## src/rtl/div_ratio_sequencer_if.sv

```systemverilog
// Requester/divider-side bundle of the divide-ratio sequencer.
// master = requesters (plus freeze control), slave = the sequencer itself.
interface div_ratio_sequencer_if #(
    parameter int REQ_NUM   = 2,
    parameter int STAGE_NUM = 4
);
    localparam int LW = $clog2(STAGE_NUM + 1);
    localparam int SW = $clog2(STAGE_NUM) + 1;

    logic [REQ_NUM-1:0]    req;
    logic [REQ_NUM*LW-1:0] req_level;
    logic                  freeze;
    logic [REQ_NUM-1:0]    ack;
    logic                  busy;
    logic [LW-1:0]         cur_level;
    logic [SW-1:0]         div_sel;

    modport master (
        output req, req_level, freeze,
        input  ack, busy, cur_level, div_sel
    );

    modport slave (
        input  req, req_level, freeze,
        output ack, busy, cur_level, div_sel
    );
endinterface

```

## src/rtl/div_ratio_sequencer.sv

```systemverilog
// Round-robin owner of the glitch-free divider's div_sel: ramps one
// power-of-two level per step and holds a settle window after every change.
module div_ratio_sequencer #(
    parameter int REQ_NUM       = 2,
    parameter int STAGE_NUM     = 4,
    parameter int SETTLE_CYCLES = 8,
    parameter int RESET_LEVEL   = 0
) (
    input  logic                   clk_in,
    input  logic                   rst_n,
    div_ratio_sequencer_if.slave   bus
);
    localparam int LW = $clog2(STAGE_NUM + 1);
    localparam int SW = $clog2(STAGE_NUM) + 1;
    localparam int IW = (REQ_NUM > 1) ? $clog2(REQ_NUM) : 1;
    localparam int KW = IW + 1;
    localparam int CW = (SETTLE_CYCLES > 1) ? $clog2(SETTLE_CYCLES) : 1;

    localparam logic [LW-1:0]      MAX_LVL = LW'(STAGE_NUM);
    localparam logic [LW-1:0]      RST_LVL = LW'(RESET_LEVEL);
    localparam logic [REQ_NUM-1:0] ONE_HOT = REQ_NUM'(1);

    typedef enum logic [1:0] {IDLE, STEP, SETTLE, DONE} state_t;

    // Level 0 bypasses the divider; level k selects stage k-1 with the enable MSB set.
    function automatic logic [SW-1:0] enc(input logic [LW-1:0] lvl);
        logic [SW-1:0] r;
        r = '0;
        if (lvl != '0) begin
            r         = SW'(lvl - 1'b1);
            r[SW-1]   = 1'b1;
        end
        return r;
    endfunction

    state_t                     state;
    logic [IW-1:0]              rr;
    logic [IW-1:0]              gnt;
    logic [LW-1:0]              tgt;
    logic [CW-1:0]              cnt;
    logic [LW-1:0]              cur_level;
    logic [SW-1:0]              div_sel;
    logic [REQ_NUM-1:0]         ack;
    logic                       busy;

    logic [REQ_NUM-1:0][LW-1:0] tgt_clamp;
    logic                       gnt_vld;
    logic [IW-1:0]              gnt_idx;
    logic [LW-1:0]              step_level;

    for (genvar i = 0; i < REQ_NUM; i++) begin : g_clamp
        assign tgt_clamp[i] = (bus.req_level[i*LW +: LW] > MAX_LVL) ?
                              MAX_LVL : bus.req_level[i*LW +: LW];
    end

    // Scan downward so the requester closest to rr (offset 0) is written last and wins.
    always_comb begin
        logic [KW-1:0] ks;
        logic [IW-1:0] k;
        gnt_vld = 1'b0;
        gnt_idx = '0;
        ks      = '0;
        k       = '0;
        for (int j = REQ_NUM - 1; j >= 0; j--) begin
            ks = {1'b0, rr} + KW'(j);
            if (ks >= KW'(REQ_NUM))
                ks = ks - KW'(REQ_NUM);
            k = ks[IW-1:0];
            if (bus.req[k]) begin
                gnt_vld = 1'b1;
                gnt_idx = k;
            end
        end
    end

    assign step_level = (tgt > cur_level) ? cur_level + 1'b1 : cur_level - 1'b1;

    always_ff @(posedge clk_in or negedge rst_n) begin
        if (!rst_n) begin
            state     <= IDLE;
            rr        <= '0;
            gnt       <= '0;
            tgt       <= '0;
            cnt       <= '0;
            cur_level <= RST_LVL;
            div_sel   <= enc(RST_LVL);
            ack       <= '0;
            busy      <= 1'b0;
        end else begin
            ack <= '0;
            case (state)
                IDLE: begin
                    if (!bus.freeze && gnt_vld) begin
                        gnt  <= gnt_idx;
                        tgt  <= tgt_clamp[gnt_idx];
                        rr   <= (gnt_idx == IW'(REQ_NUM - 1)) ? '0 : gnt_idx + 1'b1;
                        busy <= 1'b1;
                        if (tgt_clamp[gnt_idx] != cur_level) begin
                            state <= STEP;
                        end else begin
                            state <= DONE;
                            ack   <= ONE_HOT << gnt_idx;
                        end
                    end
                end
                STEP: begin
                    cur_level <= step_level;
                    div_sel   <= enc(step_level);
                    cnt       <= CW'(SETTLE_CYCLES - 1);
                    state     <= SETTLE;
                end
                SETTLE: begin
                    if (cnt != '0) begin
                        cnt <= cnt - 1'b1;
                    end else if (cur_level == tgt) begin
                        state <= DONE;
                        ack   <= ONE_HOT << gnt;
                    end else begin
                        state <= STEP;
                    end
                end
                DONE: begin
                    state <= IDLE;
                    busy  <= 1'b0;
                end
                default: state <= IDLE;
            endcase
        end
    end

    assign bus.ack       = ack;
    assign bus.busy      = busy;
    assign bus.cur_level = cur_level;
    assign bus.div_sel   = div_sel;
endmodule

```

## src/flat_wrapper.sv

```systemverilog
// flat-port wrapper written by rule: the top's interface ports become plain ports
module div_ratio_sequencer_flat 
#(
    parameter int REQ_NUM       = 2,
    parameter int STAGE_NUM     = 4,
    parameter int SETTLE_CYCLES = 8,
    parameter int RESET_LEVEL   = 0
)
  (clk_in, rst_n, bus_req, bus_req_level, bus_freeze, bus_ack, bus_busy, bus_cur_level, bus_div_sel);
  div_ratio_sequencer_if #(.REQ_NUM(REQ_NUM), .STAGE_NUM(STAGE_NUM)) bus_i ();
  input  logic clk_in;
  input  logic rst_n;
  input wire logic [$bits(bus_i.req)-1:0] bus_req;
  input wire logic [$bits(bus_i.req_level)-1:0] bus_req_level;
  input wire logic [$bits(bus_i.freeze)-1:0] bus_freeze;
  output wire logic [$bits(bus_i.ack)-1:0] bus_ack;
  output wire logic [$bits(bus_i.busy)-1:0] bus_busy;
  output wire logic [$bits(bus_i.cur_level)-1:0] bus_cur_level;
  output wire logic [$bits(bus_i.div_sel)-1:0] bus_div_sel;
  assign bus_i.req = bus_req;
  assign bus_i.req_level = bus_req_level;
  assign bus_i.freeze = bus_freeze;
  assign bus_ack = bus_i.ack;
  assign bus_busy = bus_i.busy;
  assign bus_cur_level = bus_i.cur_level;
  assign bus_div_sel = bus_i.div_sel;
  div_ratio_sequencer #(.REQ_NUM(REQ_NUM), .STAGE_NUM(STAGE_NUM), .SETTLE_CYCLES(SETTLE_CYCLES), .RESET_LEVEL(RESET_LEVEL)) u_core (.clk_in(clk_in), .rst_n(rst_n), .bus(bus_i));
endmodule
```

## config.mk

```make
export PLATFORM = asap7
export DESIGN_NAME = div_ratio_sequencer_flat
export DESIGN_NICKNAME = d
export VERILOG_FILES = /design/src/rtl/div_ratio_sequencer_if.sv /design/src/rtl/div_ratio_sequencer.sv /design/src/flat_wrapper.sv
export SDC_FILE = /design/constraint.sdc
export NUM_CORES = 1
export LEC_CHECK = 0
export ABC_AREA = 0
export BUFFER_PORTS_ARGS = -buffer_cell BUFx4_ASAP7_75t_R
export CORE_UTILIZATION = 50
export CORNER = BC
export DETAILED_ROUTE_END_ITERATION = 7
export PLACE_DENSITY_LB_ADDON = 0.15
export RECOVER_POWER = 25
export SLEW_MARGIN = 25
export SYNTH_ARGS = -nofsm -noshare
export SYNTH_HDL_FRONTEND = slang
export SYNTH_SLANG_ARGS = --single-unit
```

## constraint.sdc

```tcl
# times in ps, capacitances in fF
create_clock -name clk_in -period 290 [get_ports clk_in]
set_input_delay 58 -clock clk_in [delete_from_list [all_inputs] [get_ports clk_in]]
set_output_delay 58 -clock clk_in [all_outputs]
set_load 5 [all_outputs]
```

## asap7_excerpts/config.mk

```make
# Excerpt of asap7/config.mk
# The design's config.mk overrides what is set with ?=.
export DONT_USE_CELLS          = *x1p*_ASAP7* *xp*_ASAP7*
export DONT_USE_CELLS          += SDF* ICG*
export IO_PLACER_H             ?= M4
export IO_PLACER_V             ?= M5
export PLACE_DENSITY ?= 0.60
export MIN_ROUTING_LAYER       ?= M2
export MIN_CLK_ROUTING_LAYER   ?= M4
export MAX_ROUTING_LAYER       ?= M7
```

## asap7_excerpts/tech.lef

```lef
# Excerpt of asap7/lef/asap7_tech_1x_201209.lef
LAYER M1
  TYPE ROUTING ;
  DIRECTION VERTICAL ;
  PITCH 0.036 ;
  WIDTH 0.018 ;
END M1
LAYER M2
  TYPE ROUTING ;
  DIRECTION HORIZONTAL ;
  WIDTH 0.018 ;
  PITCH 0.045 0.036 ;
END M2
LAYER M3
  TYPE ROUTING ;
  DIRECTION VERTICAL ;
  PITCH 0.036 ;
  WIDTH 0.018 ;
END M3
LAYER M4
  TYPE ROUTING ;
  DIRECTION HORIZONTAL ;
  PITCH 0.048 ;
  WIDTH 0.024 ;
END M4
LAYER M5
  TYPE ROUTING ;
  DIRECTION VERTICAL ;
  PITCH 0.048 ;
  WIDTH 0.024 ;
END M5
LAYER M6
  TYPE ROUTING ;
  DIRECTION HORIZONTAL ;
  PITCH 0.064 ;
  WIDTH 0.032 ;
END M6
LAYER M7
  TYPE ROUTING ;
  DIRECTION VERTICAL ;
  PITCH 0.064 ;
  WIDTH 0.032 ;
  TYPE ROUTING ;
  DIRECTION VERTICAL ;
END M7
# Excerpt of asap7/lef/asap7sc7p5t_28_R_1x_220121a.lef
SITE asap7sc7p5t
  CLASS CORE ;
  SIZE 0.054 BY 0.270 ;
END asap7sc7p5t
```

## asap7_excerpts/setRC.tcl

```tcl
# Excerpt of asap7/setRC.tcl
# kohm/um and fF/um, for estimates until the routed wires are extracted.
set_layer_rc -layer M2 -resistance 4.62311E-02 -capacitance 1.84542E-01
set_layer_rc -layer M3 -resistance 3.63251E-02 -capacitance 1.53955E-01
set_layer_rc -layer M4 -resistance 2.03083E-02 -capacitance 1.89434E-01
set_layer_rc -layer M5 -resistance 1.93005E-02 -capacitance 1.71593E-01
set_layer_rc -layer M6 -resistance 1.18619E-02 -capacitance 1.76146E-01
set_layer_rc -layer M7 -resistance 1.25311E-02 -capacitance 1.47030E-01
set_wire_rc -signal -resistance 3.23151E-02 -capacitance 1.73323E-01
set_wire_rc -clock -resistance 5.13971E-02 -capacitance 1.44549E-01
```

## asap7_excerpts/cells.lib

```liberty
/* Parts of the Liberty data used for synthesis and timing (excerpt, values as in the source). It
   holds, for a selection of cell families, the type with the most instances after synthesis of the
   first run. Some cells of the worst setup path after synthesis of the first run are included.
   Delay tables are given for some arcs of that path. Of an arc's conditions, only those that set
   its delay on the path are kept. All files have the units and conditions of the first. Everything
   else is left out. */
/* asap7/lib/NLDM/asap7sc7p5t_AO_RVT_FF_nldm_211120.lib.gz */
library (asap7sc7p5t_AO_RVT_FF_nldm_211120) {
  delay_model : table_lookup;
  capacitive_load_unit (1,ff);
  leakage_power_unit : "1pW";
  time_unit : "1ps";
  voltage_unit : "1V";
  nom_temperature : 0;
  nom_voltage : 0.77;
  operating_conditions (PVT_0P77V_0C) {
    process : 1;
    temperature : 0;
    voltage : 0.77;
  }
  lu_table_template (delay_template_7x7_x1) {
    variable_1 : input_net_transition;
    variable_2 : total_output_net_capacitance;
  }
  cell (AO21x1_ASAP7_75t_R) {
    area : 0.08748;
    leakage_power () {
      value : 82.0151;
    }
    pin (Y) {
      direction : output;
      function : "(A1 * A2) + (B)";
      max_capacitance : 46.08;
    }
    pin (A1) {
      direction : input;
      capacitance : 0.620008;
    }
    pin (A2) {
      direction : input;
      capacitance : 0.634173;
    }
    pin (B) {
      direction : input;
      capacitance : 0.634463;
    }
  }
  cell (AO21x2_ASAP7_75t_R) {
    area : 0.10206;
    pin (Y) {
      direction : output;
      function : "(A1 * A2) + (B)";
      max_capacitance : 92.16;
      timing () {
        related_pin : "B";
        timing_sense : positive_unate;
        timing_type : combinational;
        when : "(!A1 * A2)";
        cell_fall (delay_template_7x7_x1) {
          index_1 ("5, 10, 20, 40, 80, 160, 320");
          index_2 ("1.44, 2.88, 5.76, 11.52, 23.04, 46.08, 92.16");
          values ( \
            "18.1785, 20.662, 24.7912, 32.0245, 45.6313, 72.3767, 125.708", \
            "19.3055, 21.7976, 25.9234, 33.1678, 46.769, 73.5159, 126.852", \
            "21.5549, 24.0298, 28.1465, 35.3374, 48.9402, 75.6825, 129.015", \
            "25.3365, 27.9075, 32.0717, 39.3803, 53.0092, 79.7705, 133.095", \
            "30.9682, 33.6506, 37.9979, 45.4387, 59.1884, 86.004, 139.345", \
            "39.6962, 42.5885, 47.068, 54.7201, 68.611, 95.5175, 148.943", \
            "52.7352, 55.9266, 61.0743, 69.0658, 83.0827, 109.917, 163.409" \
          );
        }
      }
    }
    pin (A1) {
      direction : input;
      capacitance : 0.619635;
    }
    pin (A2) {
      direction : input;
      capacitance : 0.635558;
    }
    pin (B) {
      direction : input;
      capacitance : 0.635811;
    }
  }
}
/* asap7/lib/NLDM/asap7sc7p5t_INVBUF_RVT_FF_nldm_220122.lib.gz */
library (asap7sc7p5t_INVBUF_RVT_FF_nldm_211120) {
  cell (INVx1_ASAP7_75t_R) {
    area : 0.04374;
    leakage_power () {
      value : 32.6162;
    }
    pin (Y) {
      direction : output;
      function : "!A";
      max_capacitance : 46.08;
    }
    pin (A) {
      direction : input;
      capacitance : 0.683716;
    }
  }
}
/* asap7/lib/NLDM/asap7sc7p5t_OA_RVT_FF_nldm_211120.lib.gz */
library (asap7sc7p5t_OA_RVT_FF_nldm_211120) {
  lu_table_template (delay_template_7x7_x1) {
    variable_1 : input_net_transition;
    variable_2 : total_output_net_capacitance;
  }
  cell (OA21x2_ASAP7_75t_R) {
    area : 0.10206;
    pin (Y) {
      direction : output;
      function : "(A1 * B) + (A2 * B)";
      max_capacitance : 92.16;
      timing () {
        related_pin : "B";
        timing_sense : positive_unate;
        timing_type : combinational;
        when : "(A1 * !A2)";
        cell_rise (delay_template_7x7_x1) {
          index_1 ("5, 10, 20, 40, 80, 160, 320");
          index_2 ("1.44, 2.88, 5.76, 11.52, 23.04, 46.08, 92.16");
          values ( \
            "16.2206, 18.7715, 23.1502, 31.1067, 46.4611, 76.8978, 137.659", \
            "17.1387, 19.688, 24.067, 32.0298, 47.3849, 77.8255, 138.587", \
            "18.9316, 21.4773, 25.8598, 33.8223, 49.1643, 79.6105, 140.368", \
            "21.713, 24.3251, 28.7729, 36.8195, 52.1936, 82.6403, 143.418", \
            "25.7161, 28.3808, 32.8934, 40.9589, 56.4464, 86.9932, 147.727", \
            "31.0501, 33.8855, 38.5195, 46.6284, 62.1785, 92.6434, 153.608", \
            "37.5161, 40.666, 45.6937, 54.1401, 69.7116, 100.244, 161.192" \
          );
        }
      }
    }
    pin (A1) {
      direction : input;
      capacitance : 0.618357;
    }
    pin (A2) {
      direction : input;
      capacitance : 0.64849;
    }
    pin (B) {
      direction : input;
      capacitance : 0.636321;
    }
  }
}
/* asap7/lib/NLDM/asap7sc7p5t_SIMPLE_RVT_FF_nldm_211120.lib.gz */
library (asap7sc7p5t_SIMPLE_RVT_FF_nldm_250407) {
  lu_table_template (delay_template_7x7) {
    variable_1 : input_net_transition;
    variable_2 : total_output_net_capacitance;
  }
  cell (NAND2x1_ASAP7_75t_R) {
    area : 0.08748;
    cell_leakage_power : 73.0228;
    leakage_power () {
      value : 73.0228;
    }
    pin (Y) {
      direction : output;
      function : "(!A) + (!B)";
      max_capacitance : 46.08;
      timing () {
        related_pin : "A";
        timing_sense : negative_unate;
        timing_type : combinational;
        cell_rise (delay_template_7x7) {
          index_1 ("5, 10, 20, 40, 80, 160, 320");
          index_2 ("0.72, 1.44, 2.88, 5.76, 11.52, 23.04, 46.08");
          values ( \
            "7.75494, 9.7572, 13.6493, 21.2951, 36.4812, 66.7706, 127.311", \
            "9.39398, 11.4082, 15.3268, 23.0008, 38.2052, 68.507, 129.047", \
            "12.2943, 14.6909, 18.764, 26.4519, 41.6977, 72.0438, 132.584", \
            "16.4925, 19.5726, 24.8797, 33.49, 48.736, 79.0879, 139.679", \
            "22.6271, 26.6672, 33.6571, 44.9163, 62.784, 93.2773, 153.858", \
            "31.9254, 37.2873, 46.4897, 61.2265, 84.8613, 121.191, 182.38", \
            "47.13, 54.009, 65.6682, 85.2453, 116.418, 164.373, 238.201" \
          );
        }
      }
    }
    pin (A) {
      direction : input;
      capacitance : 1.07898;
    }
    pin (B) {
      direction : input;
      capacitance : 1.08055;
    }
  }
}
/* asap7/lib/NLDM/asap7sc7p5t_SEQ_RVT_FF_nldm_220123.lib */
library (asap7sc7p5t_SEQ_RVT_FF_nldm_220123) {
  cell (DFFASRHQNx1_ASAP7_75t_R) {
    area : 0.37908;
    leakage_power () {
      value : 190.671;
    }
    pin (QN) {
      direction : output;
      function : "IQN";
      max_capacitance : 46.08;
    }
    pin (CLK) {
      direction : input;
      capacitance : 0.503152;
    }
    pin (D) {
      direction : input;
      capacitance : 0.623429;
    }
    pin (RESETN) {
      direction : input;
      capacitance : 0.802909;
    }
    pin (SETN) {
      direction : input;
      capacitance : 1.16446;
    }
    ff (IQN,IQNN) {
      clear : "!SETN";
      clocked_on : "CLK";
      next_state : "!D";
      preset : "!RESETN";
    }
  }
}
```

# Cells and area after synthesis of the first run, for the excerpt's cell types
# synth_cells_by_type
lib_cell,n,area_um2
DFFASRHQNx1,19,7.203
INVx1,18,0.787
AO21x1,14,1.225
NAND2x1,9,0.787
OA21x2,8,0.816
AO21x2,1,0.102
types not in the excerpt (29),52,6.167
total,121,17.088

# Cell delays on the worst setup path before layout of the first run
# No wires, ideal clock.
# synth_path_start
kind,flip-flop to flip-flop
launch_clock_arrival_ps,0.0
# synth_path_arcs
lib_cell,pins,edge_in_out,in_slew_ps,fanout,output_load_fF,cell_delay_ps,t_out_ps
DFFASRHQNx1,CLK->QN,rise->rise,0.0,3,6.77,57.3,57.3
INVx8,A->Y,rise->fall,49.5,8,12.88,14.6,71.9
OA31x2,A3->Y,fall->fall,18.9,2,1.61,20.6,92.5
AO21x2,B->Y,fall->fall,10.5,2,2.41,21.1,113.6
MAJx2,C->Y,fall->fall,10.6,1,1.65,21.4,135.0
FAx1,CI->CON,fall->rise,9.9,1,1.70,20.2,155.1
FAx1,CON->SN,rise->fall,35.9,1,1.05,15.0,170.1
NAND2x1,A->Y,fall->rise,25.5,1,0.64,13.2,183.2
OA21x2,B->Y,rise->rise,13.5,1,0.62,16.3,199.6
# synth_path_end
t_arrival_ps,199.6
required_time_ps,275.3
setup_slack_ps,75.8

==> results of run 1 <==
-- final cells by class --
class	count	area (um2)	share of cell area
timing repair buffer	19	1.91	0.0893
sequential	19	7.20	0.337
tie	19	0.831	0.0389
clock buffer	4	0.452	0.0211
inverter	22	1.17	0.0545
multi-input combinational	78	8.60	0.402
tap	42	1.22	0.0573
-- per-stage QoR --
step / total power, mW / util
finish: 0.698 / 0.653
global route: 0.718 / 0.653
CTS: 0.699 / 0.654
detailed placement: 0.632 / 0.640
global placement: 0.626 / 0.640
floorplan: 0.562 / -
-- final timing paths --
| check | from | endpoint | slack, ps | cells after the start |
|---|---|---|---|---|
| worst max-delay path | u_core.bus.cur_level[1] | u_core.bus.cur_level[1] | 70 | 7 |
| worst min-delay path | rst_n | u_core.bus.div_sel[1] | 28 | 1 |
| worst max register to register | u_core.bus.cur_level[1] | u_core.bus.cur_level[1] | 70 | 7 |
| worst min register to register | u_core.bus.div_sel[0] | u_core.bus.div_sel[0] | 39 | 1 |
| max in group asynchronous | rst_n | u_core.bus.div_sel[0] | 248 | 1 |
| min in group clk_in | u_core.bus.div_sel[0] | u_core.bus.div_sel[0] | 39 | 1 |
-- power by group through the flow --
stage	sequential, mW	clock, mW	combinational (mW)
final	0.227	0.0695	0.401
after global routing	0.231	0.0720	0.415
after CTS	0.227	0.0699	0.402
after detailed placement	0.231	0	0.401
after global placement	0.229	0	0.397
after floorplan	0.219	0	0.343
-- registers in the layout, summed over array words and instances, names as in the netlist --
name and flops:
u_core.bus.ack 2, u_core.gnt 1, u_core.rr 1, u_core.bus.cur_level 3, u_core.tgt 3, u_core.state 2, u_core.cnt 3, u_core.bus.busy 1
u_core.bus.div_sel 3
-- metal layers --
| layer | global-route usage | up-vias | wire length [um] |
|---|---|---|---|
| M4 | 0.0250 | 9 | 27 |
| M6 | 0 | 0 | 0 |
| M3 | 0.130 | 63 | 145 |
| M2 | 0.134 | 648 | 106 |
| M1 | - | 462 | - |
| M5 | 0.0173 | 0 | 7 |
| M7 | 0 | - | 0 |
-- logic make-up (layout without fill, tap and decap cells) --
family | Yosys count | count (layout) | synth area share
other | 1 | 19 | 0.00256
xor gates and xnor gates | 7 | 7 | 0.0683
and+or+nand+nor | 30 | 30 | 0.161
DFF | 19 | 19 | 0.422
adders and majority gates | 4 | 4 | 0.0350
buffers and inverters | 23 | 45 | 0.0725
AOI/OAI and AO/OA | 37 | 37 | 0.239
-- worst max-delay path, cell delays in order (launching register included) --
cell         delay, ps
DFFASRHQNx1         65
INVx8               12
OA31x2              21
AO21x2              22
MAJx2               22
FAx1                36
NAND2x1             13
OA21x2              16
-- layout by cell type, fill, tap and decap left out, types with 2 or more instances in the layout --
master / netlist / layout
AND2x2: 4 / 4
AND3x1: 4 / 4
AND4x1: 4 / 4
AO21x1: 14 / 14
AO22x1: 2 / 2
AOI21x1: 2 / 2
BUFx2: 1 / 4
BUFx4: 0 / 18
DFFASRHQNx1: 19 / 19
INVx1: 18 / 18
INVx2: 2 / 2
MAJx2: 3 / 3
NAND2x1: 9 / 9
NOR2x1: 2 / 2
OA211x2: 2 / 2
OA21x2: 8 / 8
OR2x2: 3 / 3
OR3x1: 2 / 2
TIEHIx1: 1 / 19
XNOR2x1: 2 / 2
XNOR2x2: 4 / 4
==> metrics.txt, run 1 <==
sequential share of power 0.326; sum of negative setup slack 0 ps; DR vias 1182; Clock power frac 0.100; PostCTS Resize Cnt 0; number of fillers in the final layout 175; Pint 0.407 mW; Ant. Diodes 0; Design Area, Final 21.4 um2; DP Worst Slack 72.2 ps; placed cells 199; WS Path Type reg -> reg; prevailing post-synth register cell DFFASRHQNx1; Post-synth top cells 19 x DFFASRHQNx1, 18 x INVx1, 14 x AO21x1; GRT overflow 0; Post-Syn Area per Cell 0.141 um2; first-pass GRT wire length 489 um; Num CTS Buffers 3; Distinct cells, synth 35; Worst EP arrival 243 ps; Req. time, crit path 314 ps; I/O Pins 20; Die Area 61.5 um2; Final Net Count 174; Mapped Area 17.1 um2; pin count of the biggest net entering global routing 20; Post-Route WL 287 um; crit path capture type flip-flop; Die Width 7.85 um; area grow syn2layout 25.2%; post-synthesis register bit count 19; Final Hold Viols 0; Leak 11.1 nW; Worst slew margin 0.761; Max Freq 4550 MHz; most numerous cell in the Yosys netlist DFFASRHQNx1; run status finished clean; DR vias/cell 5.82; Initial Util 0.522; share of Yosys cell area claimed by the top area cell type 0.422; share of layout cells above drive strength 1 0.348; Comb pwr share 0.575; cell taking the most area after synthesis DFFASRHQNx1; Max FO, Critical Path 8; drt pass-1 iters 2; dpl hpwl 232 um; clk_skew 3.07 ps; Placement Cell Area 21.0 um2; RSZ-0062 raised after global routing false; switching part of the total power 0.416; I/O Buffers 19; top post-synthesis cells by area DFFASRHQNx1 42%, AO21x1 7.2%, OA21x2 4.8%; clock root buffer BUFx2; synth warn 1; max cap viols 0; sequential share of the synthesized area 0.422; final worst setup slack 70.3 ps; Power Dens Cells 32600 nW/um2; clk buf depth 2; die height 7.85 um; TritonCTS clock tree built; postcts setup bufs 0; post-route clock period utilization 0.758; Overall Global Routing Usage 0.0624; # clock sinks 19; hold_buf cts 0; clock latency on the worst-skew pair 34 ps; Final Non-Filler Cells 203; final setup vio count 0; core box area 32.8 um2; vias in the first global route 1152; hold slack 28.4 ps; Pins Over Slew Limit 0; DRC Markers 0; wire per inst 1.41 um; Post-Synthesis Cells 121; CTS HTree Levels 1; 1st-iter DRT viols 18; Worst-path clk slew 24 ps; Final Wtd Congestion 0.499; Final Critical Period 220 ps; Post-synth ARST share 1.00; post-route antenna net violation count 0; Peak VDD IR 16.4 mV; HP Class in -> async; Worst Setup Start Kind flip-flop; sw power 0.290 mW; Least-Margin Pin Slew 76.6 ps; FP Rows 21
Power figures use the tool's default switching activity.
==> run 2, diff against run 1 <==
==> constraint.sdc (replaced) <==
# times in ps, capacitances in fF
create_clock -name clk_in -period 200 [get_ports clk_in]
set_input_delay 40 -clock clk_in [delete_from_list [all_inputs] [get_ports clk_in]]
set_output_delay 40 -clock clk_in [all_outputs]
set_load 5 [all_outputs]
==> metrics.txt, run 2 (same netlist as run 1, synthesis figures left out) <==
WS Path Type reg -> reg; Max Freq 4950 MHz; Ant. Diodes 0; die height 7.85 um; core box area 32.8 um2; I/O Buffers 19; Post-Route WL 308 um; Power Dens Cells 48300 nW/um2; post-route clock period utilization 1.01; Die Area 61.5 um2; commonest non-fill, non-tap cells in the layout 19 x DFFASRHQNx1, 19 x TIEHIx1, 18 x INVx1, 18 x BUFx4, 14 x AO21x1; I/O Pins 20; clk_skew 2.26 ps; TritonCTS clock tree built; area grow syn2layout 30.0%; share of layout cells above drive strength 1 0.388; FP Rows 21; PostCTS Resize Cnt 0; Num CTS Buffers 3; Pins Over Slew Limit 0; Reg2Reg Depth 7; HP Class in -> async; Worst Setup Start Kind flip-flop; first-pass GRT wire length 536 um; CP Cell Sequence INVx8 -> OA31x2 -> AO21x2 -> MAJx2 -> FAx1 -> XOR2x2 -> OA21x2; placed cells 206; run status finished with violations; Core Util, Final 0.678; GRT overflow 0; Req. time, crit path 224 ps; vias in the first global route 1209; CTS HTree Levels 1; # clock sinks 19; total power 1.07 mW; Leak 11.9 nW; Worst EP arrival 226 ps; Critical-path top delay cell DFFASRHQNx1; dpl hpwl 245 um; FF-to-FF setup slack -2 ps; Final Hold Viols 0; Max FO, Critical Path 2; hold slack 9.47 ps; reg-to-reg endpoint u_core.bus.cur_level[2]; clock root buffer BUFx2; Final Non-Filler Cells 212; reg-to-reg critical path startpoint u_core.bus.cur_level[1]; Die Width 7.85 um; DRC Markers 0; post-route antenna net violation count 0; wire per inst 1.45 um; Worst slew margin 0.809; Final Net Count 183; 1st-iter DRT viols 50; crit path capture type flip-flop; CP peak stage delay 62 ps; Final Wtd Congestion 0.486; final worst setup slack -1.91 ps; Least-Margin Pin Slew 61.1 ps; number of fillers in the final layout 176; Overall Global Routing Usage 0.0696; failing checks setup timing; drt pass-1 iters 4; pin count of the biggest net entering global routing 20; Worst-path clk slew 25 ps; RSZ-0062 raised after global routing true; DR vias 1199; Initial Util 0.522; Final Critical Period 202 ps; clk buf depth 2; final setup vio count 2; Peak VDD IR 21.4 mV; max cap viols 0; DR vias/cell 5.66; DP Worst Slack -2.63 ps; clock latency on the worst-skew pair 34 ps
run 2: cell types whose count changed in the layout (fill, tap and decap cells not counted), sizes merged:
cell  previous run  this run
BUF             23        32
run 2: worst max-delay path, delay by kind of cell (launching register included):
family	cells	cell delay, ps
AOI/OAI and AO/OA	3	53
xor gates and xnor gates	1	28
adders and majority gates	2	41
buffers and inverters	1	7
DFF	1	62
run 2: power breakdown:
part,leakage (nW),internal [mW],switching [mW]
sequential,2.24,0.236,0.0822
combinational,9.25,0.352,0.303
clock,0.359,0.0542,0.0464
total,11.9,0.643,0.431
run 2: routing by layer:
layer | global-route usage | part of all wire | wire (um)
M5 | 0.0202 | 0.013 | 4
M2 | 0.148 | 0.33 | 102
M4 | 0.0278 | 0.11 | 33
M3 | 0.146 | 0.54 | 167
M7 | 0 | 0 | 0
M6 | 0 | 0 | 0
run 2: final cells by class:
| class | instances | area, um2 | share of cell area |
|---|---|---|---|
| clock buffers | 4 | 0.452 | 0.0203 |
| multi-input cells | 78 | 8.59 | 0.386 |
| inverters | 22 | 1.17 | 0.0525 |
| repair buffers | 28 | 2.76 | 0.124 |
| flip-flops and latches | 19 | 7.20 | 0.324 |
| well taps | 42 | 1.22 | 0.0551 |
| tie cells | 19 | 0.831 | 0.0374 |
run 2: how the worst max path moves through the flow:
stage / startpoint / end / slack (ps) / cells past startpoint
after floorplan: u_core.bus.cur_level[1] / u_core.bus.cur_level[1] / -10 / 7
after CTS: u_core.bus.cur_level[1] / u_core.bus.cur_level[2] / -1 / 7
after global routing: u_core.bus.cur_level[0] / u_core.bus.cur_level[1] / -10 / 7
final: u_core.bus.cur_level[1] / u_core.bus.cur_level[2] / -2 / 7
after detailed placement: u_core.bus.cur_level[0] / u_core.bus.cur_level[1] / -3 / 7
after global placement: u_core.bus.cur_level[0] / u_core.bus.cur_level[1] / -0.6 / 7
run 2: timing repair:
action | CTS | global route
pin swaps | 1 | 0
setup buffers | 2 | 0
hold buffers | 0 | 0
endpoints found under the setup margin | 2 | 2
run 2: per-stage QoR:
step                      area, um2  TNS, ps
final                          22.2    -3.66
after global routing           22.2    -16.7
after CTS                      22.2    -2.63
after detailed placement       21.6    -3.08
after global placement         21.6   -0.632
after floorplan                17.9    -19.2
==> run 3, diff against run 2 <==
--- a/config.mk
+++ b/config.mk
@@ -7,11 +7,13 @@
 export LEC_CHECK = 0
 export ABC_AREA = 0
 export BUFFER_PORTS_ARGS = -buffer_cell BUFx4_ASAP7_75t_R
+export CORE_MARGIN = 3
 export CORE_UTILIZATION = 50
 export CORNER = BC
 export DETAILED_ROUTE_END_ITERATION = 7
 export PLACE_DENSITY_LB_ADDON = 0.15
-export RECOVER_POWER = 25
+export RECOVER_POWER = 100
+export SETUP_SLACK_MARGIN = 30.0
 export SLEW_MARGIN = 25
 export SYNTH_ARGS = -nofsm -noshare
 export SYNTH_HDL_FRONTEND = slang
==> metrics.txt, run 3 (same netlist as run 1, synthesis figures left out) <==
run status finished with violations; failing checks setup timing; wire per inst 1.70 um; Final Critical Period 202 ps; Num CTS Buffers 3; FP Rows 20; Worst Setup SP u_core.bus.cur_level[0]; multi-input logic area 8.70 um2; Power Dens Cells 50500 nW/um2; reg-to-reg critical path startpoint u_core.bus.cur_level[0]; Overall Global Routing Usage 0.0326; vias in the first global route 1233; clk buf depth 2; I/O Pins 20; Final Net Count 198; Placement Cell Area 21.8 um2; DP Worst Slack -1.99 ps; crit path capture type flip-flop; Reg2Reg Depth 8; CP peak stage delay 46 ps; Die Width 11.8 um; DR vias 1322; Initial Util 0.548; placed cells 207; WS Path Type reg -> reg; drt pass-1 iters 4; Peak VDD IR 22.3 mV; Pins Over Slew Limit 0; post-route antenna net violation count 0; # clock sinks 19; Design Area, Final 23.9 um2; Critical-path top delay cell DFFASRHQNx1; CP Cell Sequence BUFx6f -> INVx6 -> OA31x2 -> AO21x2 -> MAJx2 -> FAx1 -> NAND2x1 -> OA21x2; TritonCTS clock tree built; number of fillers in the final layout 160; pin count of the biggest net entering global routing 20; FF+latch area 7.20 um2; Worst-path clk slew 25 ps; Post-Route WL 382 um; Ant. Diodes 0; core box area 31.2 um2; reg-to-reg endpoint u_core.bus.cur_level[1]; clock root buffer BUFx2; post-route clock period utilization 1.01; Least-Margin Pin Slew 65.6 ps; commonest non-fill, non-tap cells in the layout 19 x INVx1, 19 x DFFASRHQNx1, 19 x TIEHIx1, 18 x BUFx3, 15 x BUFx4; clock latency on the worst-skew pair 34 ps; HP Class in -> async; die height 11.8 um; GRT overflow 0; 1st-iter DRT viols 29; FF-to-FF setup slack -2 ps; area grow syn2layout 39.8%; RSZ-0062 raised after global routing true; final worst setup slack -2.27 ps; max cap viols 0; dpl hpwl 296 um; Max FO, Critical Path 4; Worst slew margin 0.795; clk_skew 2.76 ps; crit path to u_core.bus.cur_level[1]; Max Freq 4940 MHz; DRC Markers 0; first-pass GRT wire length 577 um; final setup vio count 1; I/O Buffers 19; Final Wtd Congestion 0.521; Final Non-Filler Cells 225; total power 1.21 mW; DR vias/cell 5.88; Worst EP arrival 227 ps; Crit path max-delay family adder cells; share of layout cells above drive strength 1 0.443; Req. time, crit path 225 ps; CTS HTree Levels 1; CP Depth 8; Leak 13.4 nW; Final Hold Viols 0; Worst Setup Start Kind flip-flop; worst path bufs/invs 2; hold_buf cts 0; Die Area 140 um2
==> run 3: area by class of cell <==
type | instances | share of cell area
tie | 19 | 0.0348
multi-input combinational | 78 | 0.364
tap | 40 | 0.0488
timing repair buffer | 43 | 0.184
inverter | 22 | 0.0482
clock buffer | 4 | 0.0189
sequential | 19 | 0.301
==> run 3: worst reg2reg max path, delay by kind of cell, from the launching register on <==
kind            cells  stage delay, ps
buf+inv             2              23
compound gates      3              55
simple gates        1              12
fa+ha+maj           2              57
flops               1              46
==> run 3: layer usage <==
layer	global-route usage	wire length [um]
M7	0	0
M5	0.00791	7
M4	0.0231	60
M6	0	0
M3	0.0677	189
M2	0.0603	124
==> run 3: how the worst min path moves through the flow <==
stage | endpoint | from | depth (start not counted)
2_1_floorplan | u_core.bus.ack[0] | rst_n | 0
3_3_place_gp | u_core.bus.div_sel[0] | u_core.bus.div_sel[0] | 1
3_5_place_dp | u_core.bus.div_sel[0] | u_core.bus.div_sel[0] | 1
4_1_cts | u_core.bus.cur_level[2] | rst_n | 1
5_1_grt | u_core.bus.cur_level[2] | rst_n | 1
6_report | u_core.bus.cur_level[2] | rst_n | 1
==> run 3: repair_timing <==
item / in CTS / in global routing
setup buffers: 6 / 8
hold endpoints to repair: 0 / 0
resized for setup: 0 / 11
setup endpoints to repair: 11 / 11
pin swaps: 1 / 7
==> run 3: power breakdown <==
group          leakage [nW]  total (mW)  internal (mW)  switching [mW]
registers              2.24       0.297          0.236          0.0611
clock network         0.359       0.101         0.0542          0.0471
logic                  10.8       0.808          0.447           0.361
total                  13.4        1.21          0.737           0.469
==> run 3: metrics by stage <==
step,setup TNS (ps),utilization,hold WS (ps)
2_1_floorplan,-18.5,-,23.1
3_3_place_gp,0,0.700,38.7
3_5_place_dp,-1.99,0.700,39.6
4_1_cts,0,0.731,7.09
5_1_grt,-7.52,0.766,7.73
6_report,-2.27,0.766,7.69
